===== src/rtl/ahb_mtx_out_arb.sv =====
// Output-stage arbiter for one bus-matrix output port: round-robin grant with hold
// across fixed-length bursts, undefined-length SEQ/BUSY runs and locked sequences.
module ahb_mtx_out_arb #(
    parameter int NUM_PORTS = 3,
    parameter int PORT_W    = 2
) (
    input  logic                   HCLK,
    input  logic                   HRESETn,
    input  logic                   HREADYM,
    input  logic [NUM_PORTS-1:0]   sel_req,
    input  logic [2*NUM_PORTS-1:0] trans_in,
    input  logic [3*NUM_PORTS-1:0] burst_in,
    input  logic [NUM_PORTS-1:0]   lock_in,
    output logic [PORT_W-1:0]      addr_in_port,
    output logic                   no_port,
    output logic [PORT_W-1:0]      data_in_port,
    output logic                   data_valid,
    output logic [NUM_PORTS-1:0]   active_arb
);

    localparam logic [1:0] HT_IDLE   = 2'b00;
    localparam logic [1:0] HT_BUSY   = 2'b01;
    localparam logic [1:0] HT_NONSEQ = 2'b10;
    localparam logic [1:0] HT_SEQ    = 2'b11;

    logic [PORT_W-1:0]    r_addr_port, r_data_port, r_last_grant;
    logic                 r_no_port, r_data_valid;
    logic [3:0]           r_beat_cnt;

    logic [NUM_PORTS-1:0] w_req;
    logic [1:0]           w_own_trans;
    logic [2:0]           w_own_burst;
    logic                 w_own_lock;
    logic                 w_found;
    logic [PORT_W-1:0]    w_winner;
    logic [3:0]           w_burst_len;
    logic [3:0]           w_cnt_nxt;
    logic                 w_fixed, w_hold;
    logic [PORT_W-1:0]    w_addr_nxt, w_last_nxt;
    logic                 w_no_port_nxt;
    logic [3:0]           w_beat_nxt;

    // Owner's controls and the per-port NONSEQ requests.
    always_comb begin
        w_own_trans = HT_IDLE;
        w_own_burst = 3'b000;
        w_own_lock  = 1'b0;
        w_req       = '0;
        for (int i = 0; i < NUM_PORTS; i++) begin
            w_req[i] = sel_req[i] & (trans_in[2*i +: 2] == HT_NONSEQ);
            if (r_addr_port == PORT_W'(i)) begin
                w_own_trans = trans_in[2*i +: 2];
                w_own_burst = burst_in[3*i +: 3];
                w_own_lock  = lock_in[i];
            end
        end
    end

    // Round-robin: position k after last_grant is port (last_grant + k) mod NUM_PORTS.
    always_comb begin
        w_found  = 1'b0;
        w_winner = r_addr_port;
        for (int k = 1; k <= NUM_PORTS; k++) begin
            for (int i = 0; i < NUM_PORTS; i++) begin
                if (!w_found && w_req[i] &&
                    (r_last_grant == PORT_W'((i + NUM_PORTS - k) % NUM_PORTS))) begin
                    w_found  = 1'b1;
                    w_winner = PORT_W'(i);
                end
            end
        end
    end

    // Beat counter holds the beats still to come after the current one, so a
    // fixed burst is released on the edge that accepts its last beat.
    always_comb begin
        case (w_own_burst)
            3'b010, 3'b011: w_burst_len = 4'd3;
            3'b100, 3'b101: w_burst_len = 4'd7;
            3'b110, 3'b111: w_burst_len = 4'd15;
            default:        w_burst_len = 4'd0;
        endcase
        case (w_own_trans)
            HT_NONSEQ: w_cnt_nxt = w_burst_len;
            HT_SEQ:    w_cnt_nxt = (r_beat_cnt == 4'd0) ? 4'd0 : r_beat_cnt - 4'd1;
            HT_BUSY:   w_cnt_nxt = r_beat_cnt;
            default:   w_cnt_nxt = 4'd0;
        endcase
        w_fixed = (w_own_trans == HT_NONSEQ) ? (w_burst_len != 4'd0) : (r_beat_cnt != 4'd0);
        // Undefined-length bursts hold while the owner keeps issuing SEQ/BUSY.
        w_hold  = ~r_no_port & (w_own_lock | (w_fixed ? (w_cnt_nxt != 4'd0) : w_own_trans[0]));
    end

    always_comb begin
        w_addr_nxt    = r_addr_port;
        w_last_nxt    = r_last_grant;
        w_no_port_nxt = r_no_port;
        w_beat_nxt    = r_beat_cnt;
        if (w_hold) begin
            w_beat_nxt = w_cnt_nxt;
        end else if (w_found) begin
            w_addr_nxt    = w_winner;
            w_last_nxt    = w_winner;
            w_no_port_nxt = 1'b0;
            w_beat_nxt    = 4'd0;
        end else begin
            w_no_port_nxt = 1'b1;
            w_beat_nxt    = 4'd0;
        end
    end

    always_ff @(posedge HCLK or negedge HRESETn) begin
        if (!HRESETn) begin
            r_addr_port  <= '0;
            r_no_port    <= 1'b1;
            r_data_port  <= '0;
            r_data_valid <= 1'b0;
            r_beat_cnt   <= 4'd0;
            r_last_grant <= PORT_W'(NUM_PORTS - 1);
        end else if (HREADYM) begin
            r_addr_port  <= w_addr_nxt;
            r_no_port    <= w_no_port_nxt;
            r_last_grant <= w_last_nxt;
            r_beat_cnt   <= w_beat_nxt;
            r_data_port  <= r_addr_port;
            r_data_valid <= ~r_no_port & w_own_trans[1];
        end
    end

    always_comb begin
        active_arb = '0;
        for (int i = 0; i < NUM_PORTS; i++)
            active_arb[i] = ~r_no_port & (r_addr_port == PORT_W'(i));
    end

    assign addr_in_port = r_addr_port;
    assign no_port      = r_no_port;
    assign data_in_port = r_data_port;
    assign data_valid   = r_data_valid;

endmodule


===== config.mk =====
export PLATFORM = ihp-sg13g2
export DESIGN_NAME = ahb_mtx_out_arb
export DESIGN_NICKNAME = d
export VERILOG_FILES = /design/src/rtl/ahb_mtx_out_arb.sv
export SDC_FILE = /design/constraint.sdc
export NUM_CORES = 1
export LEC_CHECK = 0
export BUFFER_PORTS_ARGS = -buffer_cell sg13g2_buf_2
export CAP_MARGIN = 0
export CORE_MARGIN = 30
export CORE_UTILIZATION = 40
export DETAILED_ROUTE_END_ITERATION = 10
export PLACE_DENSITY = 0.62
export SKIP_LAST_GASP = 1
export SLEW_MARGIN = 20
export SYNTH_ARGS = -nofsm -noshare
export SYNTH_HDL_FRONTEND = slang
export SYNTH_SLANG_ARGS = --single-unit

===== constraint.sdc =====
create_clock -name HCLK -period 1.9 [get_ports HCLK]
set_input_delay 0.19 -clock HCLK [delete_from_list [all_inputs] [get_ports HCLK]]
set_output_delay 0.19 -clock HCLK [all_outputs]
set_load 0.02 [all_outputs]

==> results of run 1 <==
power breakdown:
part	internal, W	total [W]	switching [W]
Clock	0.0000331	0.0000789	0.0000457
Combinational	0.000260	0.000564	0.000303
Sequential	0.000446	0.000522	0.0000757
sequential cells by signal (all words and copies together), names as in the netlist:
register	cells
data_valid	1
r_beat_cnt	4
data_in_port	2
no_port	1
r_last_grant	1
addr_in_port	2
metrics by stage:
stage	hold WS, ns	std cells
final	0.220	134
after global routing	0.206	134
after CTS	0.215	134
after detailed placement	0.289	130
after global placement	0.287	130
after floorplan	0.286	101
cell usage in the layout, fill, tap and decap left out:
cell type	Yosys	layout
sg13g2_a21o_1	2	2
sg13g2_a21oi_1	5	5
sg13g2_a221oi_1	4	4
sg13g2_a22oi_1	6	6
sg13g2_and2_1	4	4
sg13g2_and4_1	1	1
sg13g2_buf_1	1	4
sg13g2_buf_2	0	32
sg13g2_dfrbpq_1	11	11
sg13g2_inv_1	8	9
sg13g2_mux2_1	8	8
sg13g2_mux2_2	4	4
sg13g2_nand2_1	7	7
sg13g2_nand2b_1	4	4
sg13g2_nand3_1	4	4
sg13g2_nand3b_1	3	3
sg13g2_nor2_1	8	8
sg13g2_nor2b_1	3	3
sg13g2_nor2b_2	1	1
sg13g2_nor3_1	3	3
sg13g2_nor4_1	2	2
sg13g2_o21ai_1	5	5
sg13g2_or2_1	2	2
sg13g2_or3_1	1	1
sg13g2_xor2_1	1	1
critical path, delay by kind of cell (launching register included):
kind | cells | cell delay, ns
multiplexers | 2 | 0.32
flip-flops | 1 | 0.28
AO/OA/AOI/OAI | 4 | 0.68
buffers and inverters | 1 | 0.18
AND/OR/NAND/NOR | 1 | 0.11
kinds of logic after synthesis:
| family | share of synthesized area |
|---|---|
| xor gates and xnor gates | 0.00941 |
| AOI/OAI and AO/OA | 0.155 |
| and+or+nand+nor | 0.253 |
| DFF | 0.349 |
| muxes | 0.146 |
| buffers and inverters | 0.0871 |
area by class of cell:
| class | instances | area, um2 | share of cell area |
|---|---|---|---|
| inverters | 8 | 43.5 | 0.0245 |
| flip-flops and latches | 11 | 539 | 0.303 |
| multi-input cells | 78 | 869 | 0.489 |
| clock buffers | 3 | 27.2 | 0.0153 |
| clock inverters | 1 | 5.44 | 0.00306 |
| repair buffers | 33 | 292 | 0.164 |
worst paths after layout:
kind,to,start,depth (start not counted),slack (ns)
worst max-delay path,r_last_grant[1],addr_in_port[1],8,0.23
worst min register to register,data_valid,data_valid,2,0.31
min in group HCLK,no_port,HREADYM,3,0.25
worst min-delay path,data_in_port[1],HRESETn,1,0.22
worst max register to register,r_last_grant[1],addr_in_port[1],8,0.23
max in group asynchronous,r_beat_cnt[1],HRESETn,2,1.41
per-layer routing:
| layer | GRT usage | share of wire | vias up |
|---|---|---|---|
| Metal5 | 0 | 0 | - |
| Metal4 | 0 | 0.0076 | 0 |
| Metal3 | 0.0460 | 0.36 | 7 |
| Metal2 | 0.0966 | 0.63 | 356 |
| Metal1 | - | - | 432 |
==> results.md, run 1 <==
Run status:
- The run finished with clean final reports.

Logic synthesis:
- For this run, the number of Yosys warnings is 1.
- Of all cell types, the one taking the most synthesized area is sg13g2_dfrbpq_1.
- In the post-synthesis netlist, the cell with the most instances is sg13g2_dfrbpq_1.
- Counting every instance in the synthesized netlist gives 101.
- The per-instance average area after synthesis is 15.3 um2.
- The count of different cell masters after synthesis is 27.
- The most used flip-flop cell after synthesis is sg13g2_dfrbpq_1.
- The share of synthesized area in the top cell type comes to 0.349.
- Synthesis inferred 11 register bits.
- For this run, the register share of the synthesized area comes to 0.349.
- The post-synthesis net count is 125.
- Sorting the synthesized cells by how often they occur yields 11 x sg13g2_dfrbpq_1, 8 x sg13g2_inv_1, 8 x sg13g2_mux2_1, 8 x sg13g2_nor2_1, 7 x sg13g2_nand2_1.
- Ranked by total cell area, the synthesized netlist is headed by sg13g2_dfrbpq_1 35%, sg13g2_mux2_1 9.4%, sg13g2_mux2_2 5.2%.
- The post-synthesis instance area is 0.00154 mm2.

Detailed routing:
- In the detailed route, the total length drawn on Metal4 is 27 um.
- The detailed router finished its first iteration with 48 violations.
- The routed wirelength normalized by instance count is 26.4 um.
- The routed length on Metal2 is 2.22 mm.
- Detailed routing placed a total of 1.29 mm of wire on Metal3.
- The remaining antenna violation count is 0.
- The first detailed-routing pass took 4 iterations.
- For this block, the routed nets add up to 3.54 mm of wire.
- In the routed design, unresolved DRC markers number 0.
- The overall via count from detail_route is 795.
- The via density per instance is 5.93.

Final layout:
- The finished cells cover 0.00178 mm2.
- The share of the core filled with cells is 0.478.
- The area added between synthesis and finish is 15.2%.
- The final-layout fill cell count is 242.
- The proportion of layout cells with a drive suffix above 1 is 0.276.
- The net count of the finished layout is 159.
- The count of inserted antenna diode cells is 0.

Critical path:
- The endpoint required time on the critical path is 1.95 ns.
- The critical path launch point type is a flip-flop.
- The largest stage delay on the critical path is 0.28 ns.
- STA classifies the critical path endpoint as a flip-flop.
- Walking the worst path, the cells encountered are buf_1 > mux2_1 > mux2_1 > nand2b_1 > a221oi_1 > a22oi_1 > a221oi_1 > a21o_1.
- The category of the critical setup timing path is flip-flop to flip-flop.
- The arrival time reported for the critical path endpoint is 1.72 ns.
- The slowest stage of the critical path belongs to the cell sg13g2_dfrbpq_1.
- Along the worst path, the maximum fanout reaches 7.

Timing:
- The count of final setup violators is 0.
- In the post-route analysis, the smallest setup slack over all paths is 0.228 ns.
- Setup repair after global routing left no endpoint under its margin.
- For the finished layout, the period the worst path requires is 1.67 ns.
- For the final database, setup skew stands at 0.00120 ns.
- The final max-slew violation count is 0.
- The final hold violation count is 0.
- The max-fanout violation count is 0.
- The normalized max-slew margin is 0.917.
- The final period utilization is 0.880.
- In the final timing run, aggregate negative setup slack is 0 ns.
- The fmax is 0.598 GHz.
- The slew at the pin with the worst max-slew slack is 0.209 ns.

Clocking:
- The clock reaches the later pin of the worst-skew pair after 0.16 ns.
- The clock root buffer master is sg13g2_buf_2.
- The clock net in this run drives a total of 11 sinks.
- In this run the deepest clock path goes through 2 buffers.
- Hold repair after CTS inserted 0 buffers.
- The number of clock buffers added by TritonCTS is 3.
- The post-CTS setup-driven buffer insertion count is 0.
- The maximum level of the CTS H-tree is 1.
- After clock tree synthesis, the clock-pin slew on the worst setup and hold paths is 0.06 ns.
- The number of gates resized after CTS was 0.
- The clock tree from TritonCTS is done.

Floorplan:
- The number of placed I/O pins is 33.
- The initialized floorplan defines 16 standard-cell rows.
- The vertical die dimension is 122 um.
- The floorplan step defined a die boundary enclosing 0.0149 mm2.
- In this run the horizontal extent of the chip is 122 um.
- The floorplan step defined a core boundary enclosing 0.00372 mm2.
- The number of tapcells is 0.
- For this configuration, the core starts out at a cell density of 0.415.

Global routing:
- The largest net degree at the start of global routing is 9.
- The number of global-route vias before repair was 844.
- The first global-routing pass estimated 5.53 mm of wire.
- The initial antenna violation count is 0.
- The total congestion overflow after global routing is 0.
- For this run, the total global-route usage over all layers was measured as 0.0341.

Placement:
- Summing all placed instances gives a cell area of 0.00174 mm2.
- In this run the tool buffered the top-level ports with 29 buffer cells.
- Prior to clock tree synthesis, the placed netlist has a worst setup slack of 0.272 ns.
- Routability-driven placement finished with a final weighted congestion of 0.523.
- The wire-length estimate of the detail-placed layout is 3.02 mm.

Job:
- The tool flagged a number of max-cap violations equal to 0.

Pwr:
- The completed layout was analyzed and its total power is 0.00116 W.
- The worst-case IR drop observed on VDD is 3.38 mV.
- Dividing total power by cell area gives a power density of 656 mW/mm2.
- The leakage dissipation is 126 nW.

Worst hold path:
- The path class of the tightest hold or removal check is primary input to asynchronous set/reset pin.
Note: power is estimated with default switching activity, not from simulation.
==> run 2, diff against run 1 <==
==> constraint.sdc (replaced) <==
create_clock -name HCLK -period 1.9 [get_ports HCLK]
set_input_delay 0.095 -clock HCLK [delete_from_list [all_inputs] [get_ports HCLK]]
set_output_delay 0.095 -clock HCLK [all_outputs]
set_load 0.02 [all_outputs]
==> results.md, run 2 (synthesis results as in run 1) <==
Timing:
- The setup total negative slack is 0 ns (unchanged).
- The worst setup skew after layout came to 0.00159 ns (+0.000385 ns).
- The final max-slew violation count is 0 (unchanged).
- The final period utilization is 0.865 (-0.0148).
- The fmax was 0.609 GHz (+1.7%).
- The slew at the pin with the worst max-slew slack is 0.227 ns (+0.0175 ns).
- The final hold violation count is 0 (unchanged).
- Setup repair after global routing left no endpoint under its margin.
- The normalized max-slew margin came to 0.910 (-0.00698).
- The final worst slack was 0.257 ns (+0.0281 ns).
- The max-fanout violation count is 0 (unchanged).
- The shortest period the worst path allows came to 1.64 ns (-0.0281 ns).
- The count of final setup violators is 0 (unchanged).

Pwr:
- The share of power burned in the clock network is 0.067 (about the same).
- The sum of internal, switching and leakage power is 0.00116 W (-0.23%).
- The proportion of power drawn by flip-flops and latches is 0.450 (+0.002).
- The cell area power density is 654 mW/mm2 (-0.23%).
- The portion of total power attributed to combinational logic came to 0.483 (about the same).
- The switching fraction of total power is 0.363 (-0.00157).
- The leakage dissipation is 129 nW (+2.2%).
- The worst vdd rail ir drop is 5.35 mV (+58%).
- The power spent charging and discharging nets is 0.000422 W (-0.65%).
- The cell-internal power is 0.000740 W (about the same).

Placement:
- The routability-driven placement congestion ratio came to 0.523 (unchanged).
- The area of placed instances came to 0.00174 mm2 (unchanged).
- The post-placement worst setup slack was 0.272 ns (-0.000254 ns).
- The number of placed cells counting well taps is 130 (unchanged).
- The number of buffers inserted by port buffering was 29 (unchanged).
- The HPWL after detailed placement is 3.03 mm (+0.30%).

Detailed routing:
- The routed wirelength normalized by instance count is 26.1 um (-1.0%).
- The final wirelength was 3.50 mm (-1.0%).
- The post-route DRC violation count is 0 (unchanged).
- The remaining antenna violation count came to 0 (unchanged).
- The overall via count from detail_route came to 803 (+1.0%).
- The initial detailed-routing violation count is 45 (-6.3%).
- The iteration count of the initial detailed-routing pass is 4 (unchanged).
- The via density per instance was 5.99 (+1.0%).

Clocking:
- The maximum buffer depth of the clock tree is 2 (unchanged).
- The post-CTS setup-driven buffer insertion count is 0 (unchanged).
- The quantity of hold-fixing buffers added after cts is 0 (unchanged).
- The TritonCTS sink count is 11 (unchanged).
- The post-cts resize count was 0 (unchanged).
- The clock latency at the later pin of the worst-skew pair is 0.16 ns (about the same).
- TritonCTS built the clock tree.
- The post-CTS clock slew at the launch and capture registers of the worst setup and hold paths is 0.06 ns (about the same).
- The number of buffers created by CTS is 3 (unchanged).
- The tree is rooted in a sg13g2_buf_2.
- The maximum level of the CTS H-tree is 1 (unchanged).

Run status:
- The run finished with clean final reports.

Floorplan:
- The number of tapcells was 0 (unchanged).
- The site row count is 16 (unchanged).
- The core area is 0.00372 mm2 (unchanged).
- The number of placed I/O pins is 33 (unchanged).
- The full die area was 0.0149 mm2 (unchanged).
- The horizontal die dimension is 122 um (unchanged).
- The vertical die dimension came to 122 um (unchanged).
- The starting density of the core came to 0.415 (unchanged).

Global routing:
- The global routing usage summed across all routing layers came to 0.0343 (+0.000140).
- The largest net degree at the start of global routing is 9 (unchanged).
- The total congestion overflow after global routing is 0 (unchanged).
- The first-pass GRT wire length came to 5.62 mm (+1.7%).
- The number of global-route vias before repair is 863 (+2.3%).
- The initial antenna violation count was 0 (unchanged).

Final layout:
- The most frequent standard cell in the layout excluding fill and tap cells is sg13g2_buf_2.
- The proportion of layout cells with a drive suffix above 1 is 0.276 (unchanged).
- The number of flip-flops under the largest register name was 4 (unchanged).
- The count of inserted antenna diode cells was 0 (unchanged).
- The net count of the finished layout is 159 (unchanged).
- The area added between synthesis and finish was 15.2% (unchanged).
- In the layout the commonest cells are 32 x sg13g2_buf_2, 11 x sg13g2_dfrbpq_1, 9 x sg13g2_inv_1.
- The most flop-heavy register is r_beat_cnt.
- The area of all placed cells without fillers is 0.00178 mm2 (unchanged).
- The final cell count without fillers is 134 (unchanged).

Worst hold path:
- The class of the tightest hold or removal check is primary input to asynchronous set/reset pin.

Job:
- The number of max-capacitance violations reported is 0 (unchanged).

Critical path:
- The critical path is of the flip-flop to flip-flop type.
- The worst setup path is launched from a flip-flop.
- The endpoint required time on the critical path came to 1.95 ns (about the same).
- The worst setup path is captured at a flip-flop.
- The highest fanout seen on the critical path is 7 (unchanged).
- The arrival time reported for the critical path endpoint was 1.69 ns (-0.03 ns).
[run 2: cell counts in the layout (fill, tap and decap cells not counted)]
No cell type changed its count.
[run 2: metal layers]
metal,global-route usage,wire length [um],part of all wire,vias up
Metal5,0,0,0,-
Metal4,0,64,0.018,0
Metal3,0.0457,1290,0.37,11
Metal2,0.0976,2140,0.61,357
Metal1,-,-,-,435
[run 2: layout make-up]
class                           instances  area (um2)
Fill cell                             228        1940
Clock inverter                          1        5.44
Sequential cell                        11         539
Timing Repair Buffer                   33         292
Clock buffer                            3        27.2
Multi-Input combinational cell         78         869
Inverter                                8        43.5
[run 2: power by group through the flow]
| stage | Clock [W] | Sequential (W) | Combinational, W |
|---|---|---|---|
| 3_5_place_dp | 0 | 0.000529 | 0.000567 |
| 6_report | 0.0000774 | 0.000523 | 0.000562 |
| 3_3_place_gp | 0 | 0.000524 | 0.000559 |
| 5_1_grt | 0.0000895 | 0.000535 | 0.000626 |
| 4_1_cts | 0.0000822 | 0.000523 | 0.000569 |
| 2_1_floorplan | 0 | 0.000525 | 0.000456 |
[run 2: path summary, 6_finish.rpt]
check                           startpoint               to  slack (ns)  depth (start not counted)
max                        addr_in_port[1]  r_last_grant[1]        0.26                          8
min                                HRESETn  data_in_port[1]        0.12                          1
max reg2reg                addr_in_port[1]  r_last_grant[1]        0.26                          8
min reg2reg                     data_valid       data_valid        0.31                          2
max in group asynchronous          HRESETn    r_beat_cnt[0]        1.50                          2
min in group HCLK                  HREADYM          no_port        0.15                          3
[run 2: stage by stage]
| stage | hold WS [ns] | util |
|---|---|---|
| global route | 0.112 | 0.478 |
| finish | 0.123 | 0.478 |
| detailed placement | 0.294 | 0.469 |
| floorplan | 0.192 | - |
| CTS | 0.119 | 0.478 |
| global placement | 0.287 | 0.469 |
[run 2: worst max-delay path: stages (launching register included)]
cell and delay, ns:
sg13g2_dfrbpq_1 0.28, sg13g2_buf_1 0.19, sg13g2_mux2_1 0.19, sg13g2_mux2_1 0.13, sg13g2_nand2b_1 0.11, sg13g2_a221oi_1 0.20, sg13g2_a22oi_1 0.16, sg13g2_a221oi_1 0.16
sg13g2_a21o_1 0.11
==> run 3, diff against run 2 <==
- PLACE_DENSITY: 0.62 -> 0.65
- clock period: 1.9 -> 1.4 ns (I/O delays scaled with it)
==> results.md, run 3 (synthesis results as in run 1) <==
Timing:
- The worst setup skew after layout is 0.00119 ns (-0.000395 ns).
- The setup total negative slack is -0.141 ns (-0.141 ns).
- The shortest period the worst path allows is 1.48 ns (-0.167 ns).
- The count of final setup violators was 3 (+3).
- The final hold violation count is 0 (unchanged).
- The max-fanout violation count is 0 (unchanged).
- The final period utilization was 1.05 (+0.190).
- The final max-slew violation count is 0 (unchanged).
- The normalized max-slew margin came to 0.917 (+0.00713).
- The final worst slack is -0.0763 ns (-0.333 ns).
- The fmax is 0.677 GHz (+11%).
- Setup repair after global routing could not meet its margin everywhere.
- The slew at the pin with the worst max-slew slack came to 0.209 ns (-0.0179 ns).

Global routing:
- The initial antenna violation count was 0 (unchanged).
- The global routing usage summed across all routing layers is 0.0369 (+0.00267).
- The total congestion overflow after global routing was 0 (unchanged).
- The first-pass GRT wire length was 6.00 mm (+6.7%).
- The number of global-route vias before repair is 893 (+3.5%).
- The largest net degree at the start of global routing is 9 (unchanged).

Final layout:
- The library cells used most frequently in the layout, excluding fill and tap cells, are 34 x sg13g2_buf_2, 24 x sg13g2_buf_1, 10 x sg13g2_dfrbpq_1.
- The proportion of layout cells with a drive suffix above 1 is 0.280 (+0.00414).
- Compared with the post-synthesis result, the final layout area differs by 27.9%.
- The count of inserted antenna diode cells was 0 (unchanged).
- The number of flip-flops under the largest register name came to 4 (unchanged).
- Counting flops per register, the top entry is r_beat_cnt.
- The net count of the finished layout is 182 (+14%).
- The multi-input logic area is 876 um2 (+0.84%).
- The register area is 541 um2 (+0.34%).
- The final-layout fill cell count came to 225 (-1.3%).
- The most frequent standard cell in the layout excluding fill and tap cells is sg13g2_buf_2.
- The share of the core filled with cells was 0.531 (+0.0527).

Critical path:
- The terminus of the critical flop-to-flop path is r_last_grant[1].
- The highest fanout seen on the critical path came to 7 (unchanged).
- The cell depth of the worst flop-to-flop path is 7 (-1).
- The register-to-register path setup slack is -0.08 ns (-0.33 ns).
- The most critical setup path has its endpoint at r_last_grant[1].
- The critical path launch point type is a flip-flop.
- The endpoint required time on the critical path was 1.45 ns (-0.50 ns).
- The launching element of the worst setup path is addr_in_port[1].
- The critical path in this run is classified as flip-flop to flip-flop.
- The worst register-to-register path begins at addr_in_port[1].
- The worst setup path is captured at a flip-flop.
- The arrival time reported for the critical path endpoint is 1.52 ns (-0.17 ns).

Floorplan:
- The horizontal die dimension is 122 um (unchanged).
- The site row count came to 16 (unchanged).
- The vertical die dimension is 122 um (unchanged).
- The core area came to 0.00372 mm2 (unchanged).
- The number of tapcells is 0 (unchanged).
- The starting density of the core was 0.415 (unchanged).
- The number of placed I/O pins is 33 (unchanged).
- The full die area was 0.0149 mm2 (unchanged).

Clocking:
- The clock tree from TritonCTS is done.
- The number of buffers created by CTS came to 3 (unchanged).
- The cell sitting at the root of the clock tree is a sg13g2_buf_2.
- The maximum level of the CTS H-tree is 1 (unchanged).
- The maximum buffer depth of the clock tree is 2 (unchanged).
- The post-CTS clock slew at the launch and capture registers of the worst setup and hold paths came to 0.06 ns (about the same).
- The clock latency at the later pin of the worst-skew pair is 0.16 ns (about the same).
- The quantity of hold-fixing buffers added after cts is 0 (unchanged).
- The TritonCTS sink count is 11 (unchanged).

Placement:
- The HPWL after detailed placement is 3.28 mm (+8.3%).
- The routability-driven placement congestion ratio is 0.527 (+0.61%).
- The number of buffers inserted by port buffering is 29 (unchanged).

Worst hold path:
- The class of the tightest hold or removal check is primary input to flip-flop.

Detailed routing:
- The iteration count of the initial detailed-routing pass is 4 (unchanged).
- The remaining antenna violation count is 0 (unchanged).
- The routed wirelength normalized by instance count is 24.2 um (-7.4%).
- The post-route DRC violation count is 0 (unchanged).
- The initial detailed-routing violation count came to 39 (-13%).
- The via density per instance is 5.56 (-7.2%).
- The overall via count from detail_route was 873 (+8.7%).
- The final wirelength is 3.80 mm (+8.5%).

Pwr:
- The sum of internal, switching and leakage power is 0.00178 W (+53%).
- The cell area power density came to 904 mW/mm2 (+38%).
- The leakage dissipation is 119 nW (-8.0%).
- The worst vdd rail ir drop is 5.31 mV (-0.68%).

Run status:
- The final reports fail on negative setup slack.
- The flow ran to the end, but the final reports show violations.

Job:
- The number of max-capacitance violations reported is 0 (unchanged).
## run 3: worst min-delay path by stage
stage                           from              end  depth (start not counted)
final                        HREADYM          no_port                          3
after global routing         HRESETn    r_beat_cnt[1]                          1
after CTS                    HRESETn    r_beat_cnt[1]                          1
after detailed placement  data_valid       data_valid                          2
after global placement    data_valid       data_valid                          2
after floorplan              HRESETn  addr_in_port[0]                          0
## run 3: area by class of cell
type / instances / share of cell area
repair buffers: 56 / 0.243
flip-flops and latches: 11 / 0.274
multi-input cells: 78 / 0.444
inverters: 8 / 0.0221
clock buffers: 3 / 0.0138
clock inverters: 1 / 0.00276
## run 3: report_power, final
part           internal, W  switching [W]  total [W]
clock            0.0000449      0.0000605   0.000105
sequential        0.000609      0.0000916   0.000700
combinational     0.000487       0.000490   0.000977
## run 3: what timing repair did
item	CTS	global route
endpoints found under the setup margin	3	4
pin swaps	4	4
gates resized for setup	1	5
setup buffers	2	3
endpoints found under the hold margin	0	0
## run 3: per-stage QoR
stage / area (um2) / setup WS, ns / instances / hold slack, ns
final: 1970 / -0.0763 / 157 / 0.123
after detailed placement: 1880 / -0.0721 / 148 / 0.290
after floorplan: 1540 / 0.0450 / 101 / 0.167
after global placement: 1880 / -0.0259 / 148 / 0.288
after global routing: 1970 / -0.189 / 157 / 0.118
after CTS: 1930 / -0.0624 / 154 / 0.122
## run 3: worst max-delay path, stage by stage (launching register included)
cell	delay (ns)
sg13g2_dfrbpq_2	0.25
sg13g2_mux2_2	0.21
sg13g2_mux2_2	0.16
sg13g2_xor2_1	0.12
sg13g2_a221oi_1	0.19
sg13g2_a22oi_1	0.16
sg13g2_a221oi_1	0.16
sg13g2_a21o_1	0.11
## run 3: metal layers
layer | track usage | up-vias | wire [um]
Metal1 | - | 481 | -
Metal2 | 0.109 | 380 | 2400
Metal3 | 0.0465 | 12 | 1370
Metal4 | 0 | 0 | 31
Metal5 | 0 | - | 0
